===== src/rtl/countdown_ctrl.sv =====
// countdown_ctrl: HH:MM:SS countdown sequencer with digit editing, pause and alarm.
// Digits are six BCD nibbles, index 0 = sec_1 up to index 5 = hr_10.

module countdown_ctrl #(
    parameter int ALARM_SECS = 10
) (
    input  logic       clk,
    input  logic       reset,
    input  logic       sec_tick,
    input  logic       up,
    input  logic       down,
    input  logic       left,
    input  logic       right,
    input  logic       start,
    output logic [3:0] hr_10,
    output logic [3:0] hr_1,
    output logic [3:0] min_10,
    output logic [3:0] min_1,
    output logic [3:0] sec_10,
    output logic [3:0] sec_1,
    output logic [2:0] cursor,
    output logic       blink,
    output logic       running,
    output logic       alarm
);

    typedef enum logic [1:0] {
        ST_SET,
        ST_RUN,
        ST_PAUSE,
        ST_DONE
    } state_e;

    typedef logic [5:0][3:0] digits_t;

    localparam logic [5:0] ALARM_LIM = 6'(ALARM_SECS);

    // Largest legal value of a digit; hr_1 is limited to 3 once hr_10 reaches 2.
    function automatic logic [3:0] digitMax(input logic [2:0] idx, input logic [3:0] hr10);
        logic [3:0] m;
        case (idx)
            3'd1, 3'd3: m = 4'd5;
            3'd4:       m = (hr10 == 4'd2) ? 4'd3 : 4'd9;
            3'd5:       m = 4'd2;
            default:    m = 4'd9;
        endcase
        return m;
    endfunction

    function automatic digits_t bcdDecrement(input digits_t d);
        digits_t r;
        logic    borrow;
        r      = d;
        borrow = 1'b1;
        for (int i = 0; i < 6; i++) begin
            if (borrow) begin
                if (r[i] == 4'd0) begin
                    r[i] = digitMax(3'(i), 4'd0);
                end else begin
                    r[i]   = r[i] - 4'd1;
                    borrow = 1'b0;
                end
            end
        end
        return r;
    endfunction

    state_e     state_q, state_d;
    digits_t    dig_q, dig_d;
    digits_t    preset_q, preset_d;
    logic [2:0] cur_q, cur_d;
    logic       blink_q, blink_d;
    logic [5:0] alarm_cnt_q, alarm_cnt_d;
    logic [4:0] btn_prev_q;
    logic [4:0] btn_lvl;
    logic [4:0] btn_edge;
    logic [3:0] sel_digit;
    logic [3:0] sel_max;

    // Bit order gives the priority: start, up, down, left, right.
    assign btn_lvl  = {start, up, down, left, right};
    assign btn_edge = btn_lvl & ~btn_prev_q;

    always_ff @(posedge clk) begin
        if (reset) begin
            state_q     <= ST_SET;
            dig_q       <= '0;
            preset_q    <= '0;
            cur_q       <= 3'd0;
            blink_q     <= 1'b0;
            alarm_cnt_q <= 6'd0;
            btn_prev_q  <= 5'd0;
        end else begin
            state_q     <= state_d;
            dig_q       <= dig_d;
            preset_q    <= preset_d;
            cur_q       <= cur_d;
            blink_q     <= blink_d;
            alarm_cnt_q <= alarm_cnt_d;
            btn_prev_q  <= btn_lvl;
        end
    end

    always_comb begin
        state_d     = state_q;
        dig_d       = dig_q;
        preset_d    = preset_q;
        cur_d       = cur_q;
        blink_d     = 1'b0;
        alarm_cnt_d = alarm_cnt_q;
        sel_digit   = dig_q[cur_q];
        sel_max     = digitMax(cur_q, dig_q[5]);

        case (state_q)
            ST_SET: begin
                blink_d = sec_tick ? ~blink_q : blink_q;
                if (btn_edge[4]) begin
                    if (dig_q != '0) begin
                        preset_d = dig_q;
                        state_d  = ST_RUN;
                        blink_d  = 1'b0;
                    end
                end else if (btn_edge[3] || btn_edge[2]) begin
                    if (btn_edge[3]) begin
                        dig_d[cur_q] = (sel_digit >= sel_max) ? 4'd0 : sel_digit + 4'd1;
                    end else begin
                        dig_d[cur_q] = (sel_digit == 4'd0) ? sel_max : sel_digit - 4'd1;
                    end
                    // Entering the 20s must pull hr_1 back into 0..3 in the same update.
                    if (dig_d[5] == 4'd2 && dig_d[4] > 4'd3) begin
                        dig_d[4] = 4'd3;
                    end
                end else if (btn_edge[1]) begin
                    cur_d = (cur_q == 3'd5) ? 3'd0 : cur_q + 3'd1;
                end else if (btn_edge[0]) begin
                    cur_d = (cur_q == 3'd0) ? 3'd5 : cur_q - 3'd1;
                end
            end
            ST_RUN: begin
                if (btn_edge[4]) begin
                    state_d = ST_PAUSE;
                end else if (sec_tick) begin
                    dig_d = bcdDecrement(dig_q);
                    if (dig_d == '0) begin
                        state_d     = ST_DONE;
                        alarm_cnt_d = 6'd0;
                    end
                end
            end
            ST_PAUSE: begin
                if (btn_edge[4]) begin
                    state_d = ST_RUN;
                end
            end
            default: begin
                if (btn_edge != 5'd0 || (sec_tick && (alarm_cnt_q + 6'd1) == ALARM_LIM)) begin
                    dig_d   = preset_q;
                    cur_d   = 3'd0;
                    state_d = ST_SET;
                end else if (sec_tick) begin
                    alarm_cnt_d = alarm_cnt_q + 6'd1;
                end
            end
        endcase
    end

    assign hr_10   = dig_q[5];
    assign hr_1    = dig_q[4];
    assign min_10  = dig_q[3];
    assign min_1   = dig_q[2];
    assign sec_10  = dig_q[1];
    assign sec_1   = dig_q[0];
    assign cursor  = cur_q;
    assign blink   = blink_q;
    assign running = (state_q == ST_RUN);
    assign alarm   = (state_q == ST_DONE);

endmodule


===== config.mk =====
export PLATFORM = ihp-sg13g2
export DESIGN_NAME = countdown_ctrl
export DESIGN_NICKNAME = d
export VERILOG_FILES = /design/src/rtl/countdown_ctrl.sv
export SDC_FILE = /design/constraint.sdc
export NUM_CORES = 1
export LEC_CHECK = 0
export ABC_CLOCK_PERIOD_IN_PS = 1900
export BUFFER_PORTS_ARGS = -buffer_cell sg13g2_buf_4
export CAP_MARGIN = 20
export CORE_ASPECT_RATIO = 1.4
export CORE_MARGIN = 24
export CORE_UTILIZATION = 40
export CTS_BUF_LIST = sg13g2_buf_2 sg13g2_buf_4 sg13g2_buf_8
export DETAILED_ROUTE_END_ITERATION = 8
export PLACE_DENSITY = 0.54
export SYNTH_ARGS = -nofsm -noshare
export SYNTH_HDL_FRONTEND = slang
export SYNTH_SLANG_ARGS = --single-unit

===== constraint.sdc =====
create_clock -name clk -period 1.9 [get_ports clk]
set_input_delay 0.19 -clock clk [delete_from_list [all_inputs] [get_ports clk]]
set_output_delay 0.19 -clock clk [all_outputs]
set_load 0.05 [all_outputs]

==> run_results.csv, run 1 <==
group,metric,value,unit
status,outcome,"finished, violations left",
status,violations,"fanout limit",
finish,drive_gt1_share,18.5,%
detailed_routing,totalWireLength,23.7,mm
detailed_routing,wl_metal3,9.85,mm
clock_network,cts_sinks,65,
detailed_routing,drc_errors,0,
timing,maxSlewHeadroom,82.8,%
power_and_ir_drop,p_switching,1660,uW
hold_path,min_path_type,"input port to flip-flop",
hold_path,whs_path_depth,2,
power_and_ir_drop,p_leak,0.756,uW
die,placement_rows,46,
placed_design,hpwl,18.8,mm
clock_network,clockRootBuffer,"buf_8",
global_route,grt_pass1_vias,4925,
timing,rsz0062_at_grt,"true",
clock_network,cts_made_buffers,17,
placed_design,portBuffers,37,
finish,nFillCells,1351,
placed_design,place_congestion,0.498,
global_route,grt.total_usage,7.96,%
detailed_routing,wl_per_cell,28.6,um
critical_path,r2r_slack,0.07,ns
detailed_routing,drt_iter0_markers,300,
power_and_ir_drop,power_frac_comb,36.8,%
critical_path,cp.required,1.99,ns
finish,antennaDiodeCount,0,
die,ioPinCount,38,
yosys,ys_seq_area_share,34.8,%
clock_network,cts_tree,"built",
critical_path,startpoint_type,"flip-flop",
timing,fmax,0.546,GHz
yosys,yosysWarnings,1,
die,start_util,41.2,%
yosys,yosys.cell_types.count,40,
die,dieArea,39900,sq um
global_route,use_metal4,0.112,%
yosys,synth_area,9150,sq um
timing,drv_fanout,1,
yosys,syn_area_per_cell,14.1,sq um
timing,finalHoldViolations,0,
critical_path,cp.arrival,1.92,ns
critical_path,cp_slowest_stage_delay,0.22,ns
timing,setup_violations,0,
finish,area_growth,19.2,%
critical_path,cp_top_family,"compound AO/OA/AOI/OAI gates",
power_and_ir_drop,p_int,3390,uW
global_route,grt_max_degree,17,
critical_path,crit_type,"flip-flop to flip-flop",
detailed_routing,ant_nets,0,
global_route,grt_pass1_wl,35.3,mm
die,well_tap_count,0,
clock_network,cts_buffer_depth,2,
clock_network,htree_levels,4,
global_route,metal3_usage,11.4,%
critical_path,crit_chain,"buf_1 -> or2_1 -> mux4_1 -> a21o_1 -> nand2_1 -> nand4_1 -> a21oi_2 -> a21o_1 -> nand4_1 -> a221oi_1",
critical_path,timing.critical_path.buf_inv,1,
critical_path,worst_path_max_delay_cell,"mux4_1",
clock_network,clkLatencyLatePin,0.23,ns
critical_path,end_kind,"flip-flop",
power_and_ir_drop,p_per_area,463,nW/um^2
power_and_ir_drop,clock_power_share,22.0,%
timing,period_minus_slack,1.83,ns
critical_path,rr_worst_depth,10,
critical_path,path_depth,10,
run,max_cap_violations,0,
finish,final_nets,824,
timing,period_share,96.5,%
detailed_routing,wl_metal4,1.46,mm
die,fp.dieH,227,um
global_route,grt_overflow,0,
yosys,synth-seq-cells,65,
die,core_area,22200,sq um
detailed_routing,metal2Wirelength,12.3,mm
timing,fin_skew,0.00323,ns
detailed_routing,drt-pass1-iter-count,5,
timing,drv_slew,0,
global_route,grt_use_metal2,21.4,%
critical_path,cp_max_fo,4,
finish,post-route-util,49.1,%
global_route,antenna_found_initial,0,
timing,worstMarginPinSlew,0.432,ns
die,die_x,176,um
power_and_ir_drop,pwr-share-seq,41.2,%
global_route,busiest_layer,"Metal2",
detailed_routing,post_drt_via_cell_ratio,6.43,
clock_network,cts.clk_slew.worst_paths,0.03,ns
power_and_ir_drop,swShare,32.9,%
timing,final.setup.tns,0,ns
detailed_routing,dr_total_vias,5333,
yosys,syn_inst,647,
power_and_ir_drop,max-vdd-ir-drop,6680,uV
==> worst register-to-register path, stage delays in order (launching register included) <==
cell	delay [ns]
dfrbpq_2	0.20
buf_1	0.10
or2_1	0.11
mux4_1	0.22
a21o_1	0.18
nand2_1	0.08
nand4_1	0.19
a21oi_2	0.17
a21o_1	0.18
nand4_1	0.12
a221oi_1	0.15
==> cell type report <==
class / instances / area [sq um] / area share (%)
multi-input combinational: 491 / 5060 / 46.3
sequential: 65 / 3190 / 29.3
timing repair buffer: 150 / 1560 / 14.3
tie: 65 / 472 / 4.32
clock buffer: 17 / 401 / 3.68
inverter: 26 / 147 / 1.35
clock inverter: 15 / 81.6 / 0.748
==> worst paths after layout <==
kind / end / startpoint
max: hr_1[0]$_SDFFE_PP0P_ / cursor[2]$_SDFFE_PP0P_
min: btn_prev_q[0]$_SDFF_PP0_ / right
max reg2reg: hr_1[0]$_SDFFE_PP0P_ / cursor[2]$_SDFFE_PP0P_
min reg2reg: preset_q[20]$_SDFFE_PP0P_ / preset_q[20]$_SDFFE_PP0P_
==> through the flow <==
step	power, uW	instance area [sq um]	worst slack (ns)	hold slack, ns	std cells
5_1_grt	5300	10900	-0.0342	0.0877	829
2_1_floorplan	3340	9620	0.0525	0.278	711
6_report	5050	10900	0.0673	0.115	829
4_1_cts	4990	10700	0.00171	0.0995	824
3_3_place_gp	3840	10200	0.0350	0.290	791
3_5_place_dp	3840	10200	-0.0271	0.292	791
==> power groups by stage <==
stage | clock, uW | sequential [uW] | combinational, uW
after floorplan | 0 | 2170 | 1170
after global placement | 0 | 2090 | 1740
after detailed placement | 0 | 2100 | 1750
after CTS | 1140 | 2080 | 1770
after global routing | 1200 | 2090 | 2010
final | 1110 | 2080 | 1860
==> cells in the mapped netlist (all sizes together) <==
cell type | instances | area, sq um
or2 | 8 | 72.6
a21oi | 77 | 824
or4 | 1 | 14.5
xnor2 | 7 | 102
inv | 26 | 143
nor4 | 7 | 120
mux4 | 3 | 114
a221oi | 17 | 247
or3 | 2 | 25.4
and4 | 2 | 29.0
buf | 64 | 786
nand3b | 4 | 50.8
and2 | 10 | 90.7
tiehi | 1 | 7.26
dfrbpq | 65 | 3180
mux2 | 10 | 181
a21o | 24 | 305
nand2b | 15 | 147
a22oi | 27 | 293
and3 | 1 | 12.7
o21ai | 66 | 599
nor2b | 19 | 180
nor3 | 26 | 258
nand4 | 10 | 109
nor2 | 53 | 399
xor2 | 1 | 14.5
nand3 | 13 | 118
nand2 | 88 | 726
==> flip-flops by register name (all words and copies together) (netlist names) <==
signal,count
preset_q,24
alarm_cnt_q,6
btn_prev_q,5
hr_10,4
hr_1,4
min_10,4
min_1,4
sec_10,4
sec_1,4
cursor,3
state_q,2
blink,1
==> cells in the final DEF, fill, tap and decap left out, types with 12 or more instances in the layout <==
| cell type | count |
|---|---|
| buf_1 | 86 |
| o21ai_1 | 66 |
| tiehi | 65 |
| nand2_1 | 64 |
| dfrbpq_1 | 60 |
| a21oi_1 | 53 |
| nor2_1 | 49 |
| buf_4 | 41 |
| inv_1 | 40 |
| a22oi_1 | 27 |
| buf_8 | 26 |
| nand2_2 | 24 |
| a21oi_2 | 24 |
| a21o_1 | 24 |
| nor3_1 | 23 |
| a221oi_1 | 17 |
| nor2b_1 | 16 |
| buf_2 | 14 |
| nand3_1 | 13 |
| nand2b_1 | 12 |
==> logic make-up after synthesis <==
family / count (synthesis) / synth area share [%]
simple gates: 259 / 25.7
compound gates: 211 / 24.8
buf+inv: 90 / 10.2
flops: 65 / 34.8
mux: 13 / 3.23
xor+xnor: 8 / 1.27
other cells: 1 / 0.0793
==> metal layers <==
layer	vias up	part of all wire (%)
Metal5	-	0.26
Metal1	2600	-
Metal3	225	42
Metal2	2500	52
Metal4	8	6.2
==> repair_timing <==
item	4_1_cts	5_1_grt
hold buffers	0	0
gates resized for setup	2	24
setup endpoints to repair	8	51
pin swaps	3	8
setup buffers	1	5
Power figures use the tool's default switching activity.
==> run 2: changes to the inputs <==
--- a/config.mk
+++ b/config.mk
@@ -5,7 +5,7 @@
 export SDC_FILE = /design/constraint.sdc
 export NUM_CORES = 1
 export LEC_CHECK = 0
-export ABC_CLOCK_PERIOD_IN_PS = 1900
+export ABC_CLOCK_PERIOD_IN_PS = 1450
 export BUFFER_PORTS_ARGS = -buffer_cell sg13g2_buf_4
 export CAP_MARGIN = 20
 export CORE_ASPECT_RATIO = 1.4
@@ -13,7 +13,7 @@
 export CORE_UTILIZATION = 40
 export CTS_BUF_LIST = sg13g2_buf_2 sg13g2_buf_4 sg13g2_buf_8
 export DETAILED_ROUTE_END_ITERATION = 8
-export PLACE_DENSITY = 0.54
+export PLACE_DENSITY = 0.56
 export SYNTH_ARGS = -nofsm -noshare
 export SYNTH_HDL_FRONTEND = slang
 export SYNTH_SLANG_ARGS = --single-unit
==> constraint.sdc (replaced) <==
create_clock -name clk -period 1.45 [get_ports clk]
set_input_delay 0.145 -clock clk [delete_from_list [all_inputs] [get_ports clk]]
set_output_delay 0.145 -clock clk [all_outputs]
set_load 0.05 [all_outputs]
==> run_results.csv, run 2 (synthesis results as in run 1) <==
group,metric,value,unit
status,outcome,"finished, violations left",
timing,setup_ws,-0.312,ns
finish,nFillCells,1298,
clock_network,clkLatencyLatePin,0.23,ns
detailed_routing,drt_iter0_markers,335,
timing,period_minus_slack,1.76,ns
placed_design,place_inst,904,
detailed_routing,wl_metal3,10.3,mm
die,placement_rows,46,
power_and_ir_drop,max-vdd-ir-drop,9560,uV
critical_path,crit_type,"flip-flop to flip-flop",
placed_design,placed_area,11300,sq um
finish,final_nets,967,
power_and_ir_drop,p_leak,0.676,uW
timing,period_share,122,%
detailed_routing,ant_nets,0,
power_and_ir_drop,pwr-share-seq,37.6,%
clock_network,clockRootBuffer,"buf_8",
run,max_cap_violations,0,
power_and_ir_drop,p_int,4810,uW
detailed_routing,drc_errors,0,
finish,antennaDiodeCount,0,
finish,area_growth,36.1,%
clock_network,cts_made_buffers,17,
die,die_x,176,um
timing,setup_violations,56,
global_route,grt_pass1_vias,5715,
critical_path,cp.arrival,1.85,ns
die,well_tap_count,0,
placed_design,hpwl,19.9,mm
hold_path,min_path_type,"input port to flip-flop",
finish,top_register,"preset_q",
critical_path,cp_max_fo,5,
detailed_routing,post_drt_via_cell_ratio,6.04,
global_route,antenna_found_initial,0,
power_and_ir_drop,p_per_area,580,nW/um^2
timing,whs,0.0716,ns
placed_design,place_ws,-0.399,ns
global_route,grt_max_degree,17,
clock_network,cts_tree,"built",
critical_path,end_kind,"flip-flop",
power_and_ir_drop,power,7220,uW
finish,layout_common_cells,"197 x buf_1, 66 x o21ai_1, 65 x tiehi",
detailed_routing,drt-pass1-iter-count,4,
timing,maxSlewHeadroom,83.5,%
finish,largestRegisters,"preset_q: 24 flops, alarm_cnt_q: 6 flops, btn_prev_q: 5 flops",
power_and_ir_drop,power_frac_comb,42.0,%
timing,worstMarginPinSlew,0.413,ns
power_and_ir_drop,clock_power_share,20.4,%
clock_network,htree_levels,4,
global_route,grt_pass1_wl,38.9,mm
timing,drv_fanout,1,
power_and_ir_drop,p_switching,2410,uW
timing,fin_skew,0.00889,ns
detailed_routing,metal2Wirelength,13.1,mm
detailed_routing,wl_metal4,2.12,mm
placed_design,place_congestion,0.518,
global_route,grt.total_usage,8.69,%
global_route,grt_overflow,0,
timing,finalHoldViolations,0,
die,ioPinCount,38,
die,start_util,41.2,%
die,fp.dieH,227,um
status,violations,"fanout limit, setup timing",
finish,drive_gt1_share,26.5,%
clock_network,cts_sinks,65,
die,dieArea,39900,sq um
finish,finalInstanceArea,12500,sq um
power_and_ir_drop,swShare,33.3,%
clock_network,cts_hold_buf,0,
clock_network,cts.clk_slew.worst_paths,0.03,ns
critical_path,cp.required,1.54,ns
detailed_routing,dr_total_vias,5868,
finish,instances_no_fill,972,
clock_network,cts_buffer_depth,2,
die,core_area,22200,sq um
finish,largest_register_ff_count,24,
critical_path,startpoint_type,"flip-flop",
finish,mostFrequentLayoutCell,"buf_1",
placed_design,portBuffers,37,
detailed_routing,wl_per_cell,26.3,um
detailed_routing,totalWireLength,25.6,mm
timing,fmax,0.567,GHz
timing,drv_slew,0,
timing,rsz0062_at_grt,"true",
## run 2: cell count changes in the layout (fill, tap and decap cells not counted), moves of 8 or more
| cell | delta |
|---|---|
| a21oi_1 | -15 |
| a21oi_2 | +15 |
| buf_1 | +111 |
| buf_2 | +22 |
| dfrbpq_1 | -17 |
| dfrbpq_2 | +17 |
| nand2_1 | -20 |
| nand2_2 | +20 |
| nor3_1 | -8 |
| nor3_2 | +8 |
## run 2: layout make-up
class	instances	area [sq um]	share of cell area (%)
tie	65	472	3.79
sequential	65	3220	25.9
clock inverter	15	81.6	0.655
clock buffer	17	401	3.22
inverter	26	169	1.35
timing repair buffer	293	2800	22.5
multi-input combinational	491	5310	42.6
## run 2: critical path, stage by stage (launching register included)
cell and delay (ns):
dfrbpq_2 0.20, buf_1 0.09, buf_1 0.07, mux4_1 0.20, a21o_2 0.16, buf_8 0.09
nand2_2 0.04, nand4_1 0.16, a21oi_2 0.14, a21o_1 0.18, nand4_1 0.15, a221oi_1 0.14
## run 2: stage by stage
stage               util [%]  TNS (ns)
floorplan                  -     -6.23
global placement        50.7    -16.00
detailed placement      50.7    -17.17
CTS                     54.6    -10.01
global route            56.1    -15.17
finish                  56.1    -10.17
## run 2: path summary, 6_finish.rpt
| path | from | cells after the start | slack [ns] | endpoint |
|---|---|---|---|---|
| min | down | 2 | 0.07 | btn_prev_q[2]$_SDFF_PP0_ |
| max reg2reg | sec_1[2]$_SDFFE_PP0P_ | 11 | -0.31 | hr_1[0]$_SDFFE_PP0P_ |
| max | sec_1[2]$_SDFFE_PP0P_ | 11 | -0.31 | hr_1[0]$_SDFFE_PP0P_ |
| min reg2reg | preset_q[2]$_SDFFE_PP0P_ | 2 | 0.30 | preset_q[2]$_SDFFE_PP0P_ |
## run 2: power groups by stage
| stage | clock network [uW] | logic [uW] | registers, uW |
|---|---|---|---|
| 6_report | 1470 | 3030 | 2720 |
| 2_1_floorplan | 0 | 1570 | 2860 |
| 3_5_place_dp | 0 | 2660 | 2750 |
| 4_1_cts | 1500 | 2860 | 2720 |
| 5_1_grt | 1580 | 3260 | 2730 |
| 3_3_place_gp | 0 | 2640 | 2750 |
## run 2: timing repair
item / 4_1_cts / 5_1_grt
endpoints found under the hold margin: 0 / 0
setup buffers: 22 / 20
pin swaps: 41 / 51
gates resized for setup: 40 / 51
endpoints found under the setup margin: 60 / 61
## run 2: layer usage
metal,global-route usage [%],up-vias,share of wire [%]
Metal2,23.0,2649,51
Metal3,12.4,322,40
Metal4,0.562,0,8.3
Metal5,0,-,0
Metal1,-,2897,-
==> run 3: changes to the inputs <==
--- a/config.mk
+++ b/config.mk
@@ -5,7 +5,7 @@
 export SDC_FILE = /design/constraint.sdc
 export NUM_CORES = 1
 export LEC_CHECK = 0
-export ABC_CLOCK_PERIOD_IN_PS = 1450
+export ABC_CLOCK_PERIOD_IN_PS = 1500
 export BUFFER_PORTS_ARGS = -buffer_cell sg13g2_buf_4
 export CAP_MARGIN = 20
 export CORE_ASPECT_RATIO = 1.4
==> constraint.sdc (replaced) <==
create_clock -name clk -period 1.5 [get_ports clk]
set_input_delay 0.15 -clock clk [delete_from_list [all_inputs] [get_ports clk]]
set_output_delay 0.15 -clock clk [all_outputs]
set_load 0.05 [all_outputs]
==> run_results.csv, run 3 (synthesis results as in run 1) <==
group,metric,value,unit
timing,worstMarginPinSlew,0.443,ns
timing,rsz0062_at_grt,"true",
detailed_routing,drt_iter0_markers,328,
run,max_cap_violations,0,
global_route,grt_overflow,0,
critical_path,crit_type,"flip-flop to flip-flop",
timing,drv_slew,0,
finish,area_growth,34.7,%
detailed_routing,wl_per_cell,26.0,um
detailed_routing,drt-pass1-iter-count,4,
detailed_routing,totalWireLength,25.3,mm
critical_path,rr_worst_depth,11,
global_route,grt.total_usage,8.54,%
critical_path,end_kind,"flip-flop",
global_route,grt_use_metal2,22.5,%
global_route,grt_pass1_wl,38.6,mm
timing,finalHoldViolations,0,
clock_network,htree_levels,4,
finish,largestRegisters,"preset_q: 24 flops, alarm_cnt_q: 6 flops, btn_prev_q: 5 flops",
global_route,antenna_found_initial,0,
hold_path,min_path_type,"input port to flip-flop",
timing,final.setup.tns,-8.55,ns
power_and_ir_drop,p_per_area,566,nW/um^2
global_route,grt_max_degree,17,
clock_network,cts.clk_slew.worst_paths,0.03,ns
critical_path,cp.arrival,1.94,ns
critical_path,r2r-start,"cursor[2]$_SDFFE_PP0P_",
finish,top_register,"preset_q",
critical_path,crit_start,"cursor[2]$_SDFFE_PP0P_",
timing,period_minus_slack,1.84,ns
placed_design,portBuffers,37,
die,well_tap_count,0,
die,die_x,176,um
finish,mostFrequentLayoutCell,"buf_1",
status,outcome,"finished, violations left",
die,placement_rows,46,
finish,layout_common_cells,"206 x buf_1, 66 x o21ai_1, 65 x tiehi",
critical_path,r2r_end,"hr_1[0]$_SDFFE_PP0P_",
finish,largest_register_ff_count,24,
global_route,busiest_layer,"Metal2",
clock_network,cts_tree,"built",
timing,whs,0.0742,ns
finish,final_nets,971,
placed_design,hpwl,20.1,mm
placed_design,place_congestion,0.516,
finish,nFillCells,1341,
timing,fmax,0.542,GHz
global_route,metal3_usage,12.1,%
clock_network,cts_buffer_depth,2,
clock_network,cts_made_buffers,17,
global_route,grt_pass1_vias,5672,
timing,fin_skew,0.00770,ns
critical_path,startpoint_type,"flip-flop",
timing,period_share,123,%
timing,setup_ws,-0.344,ns
power_and_ir_drop,max-vdd-ir-drop,5900,uV
timing,setup_violations,54,
timing,maxSlewHeadroom,82.3,%
timing,drv_fanout,1,
clock_network,clockRootBuffer,"buf_8",
power_and_ir_drop,p_leak,0.673,uW
critical_path,r2r_slack,-0.34,ns
die,start_util,41.2,%
die,ioPinCount,38,
detailed_routing,post_drt_via_cell_ratio,5.94,
detailed_routing,drc_errors,0,
finish,drive_gt1_share,24.5,%
global_route,use_metal4,0.832,%
detailed_routing,ant_nets,0,
critical_path,endpoint,"hr_1[0]$_SDFFE_PP0P_",
placed_design,place_ws,-0.254,ns
die,core_area,22200,sq um
critical_path,cp_max_fo,8,
clock_network,clkLatencyLatePin,0.23,ns
clock_network,cts_sinks,65,
status,violations,"fanout limit, setup timing",
detailed_routing,dr_total_vias,5797,
die,dieArea,39900,sq um
critical_path,cp.required,1.60,ns
finish,post-route-util,55.5,%
finish,antennaDiodeCount,0,
die,fp.dieH,227,um
-- run 3: per-stage QoR --
stage	total power, uW	area, sq um	instances
after floorplan	4270	9710	711
after global placement	5200	11300	903
after detailed placement	5220	11300	903
final	6980	12300	976
after CTS	6830	12100	958
after global routing	7340	12300	976
-- run 3: cell type report --
class	count	area, sq um	share of cell area, %
clock buffers	17	401	3.25
clock inverters	15	81.6	0.662
inverters	26	154	1.25
multi-input cells	491	5260	42.7
flip-flops and latches	65	3220	26.2
tie cells	65	472	3.83
repair buffers	297	2730	22.2
-- run 3: per-layer routing --
| metal | routed length, um | vias up |
|---|---|---|
| Metal5 | 0 | - |
| Metal4 | 1960 | 0 |
| Metal2 | 13300 | 2647 |
| Metal3 | 10100 | 250 |
| Metal1 | - | 2900 |
-- run 3: report_power, final --
group	total [uW]	switching, uW	internal [uW]
Combinational	2920	1640	1280
Sequential	2640	95.6	2540
Clock	1420	570	854
-- run 3: worst max-delay path: stages (launching register included) --
cell and delay, ns:
dfrbpq_2 0.22, buf_1 0.08, or2_1 0.10, mux4_1 0.22, buf_2 0.09, a21oi_2 0.16, nand3_1 0.17, nand2b_1 0.12
a221oi_1 0.15, buf_2 0.12, nand4_1 0.13, a221oi_1 0.14
-- run 3: worst min-delay path by stage --
stage | startpoint | to | slack, ns | depth (start not counted)
final | down | btn_prev_q[2]$_SDFF_PP0_ | 0.07 | 2
after global routing | down | btn_prev_q[2]$_SDFF_PP0_ | 0.05 | 2
after CTS | down | btn_prev_q[2]$_SDFF_PP0_ | 0.05 | 2
after detailed placement | preset_q[1]$_SDFFE_PP0P_ | preset_q[1]$_SDFFE_PP0P_ | 0.30 | 2
after global placement | preset_q[8]$_SDFFE_PP0P_ | preset_q[8]$_SDFFE_PP0P_ | 0.29 | 2
after floorplan | right | btn_prev_q[0]$_SDFF_PP0_ | 0.24 | 1
-- run 3: what timing repair did --
action,in CTS,in global routing
hold buffers,0,0
resized for setup,38,25
setup buffers,24,22
pin swaps,42,38
endpoints found under the setup margin,58,60
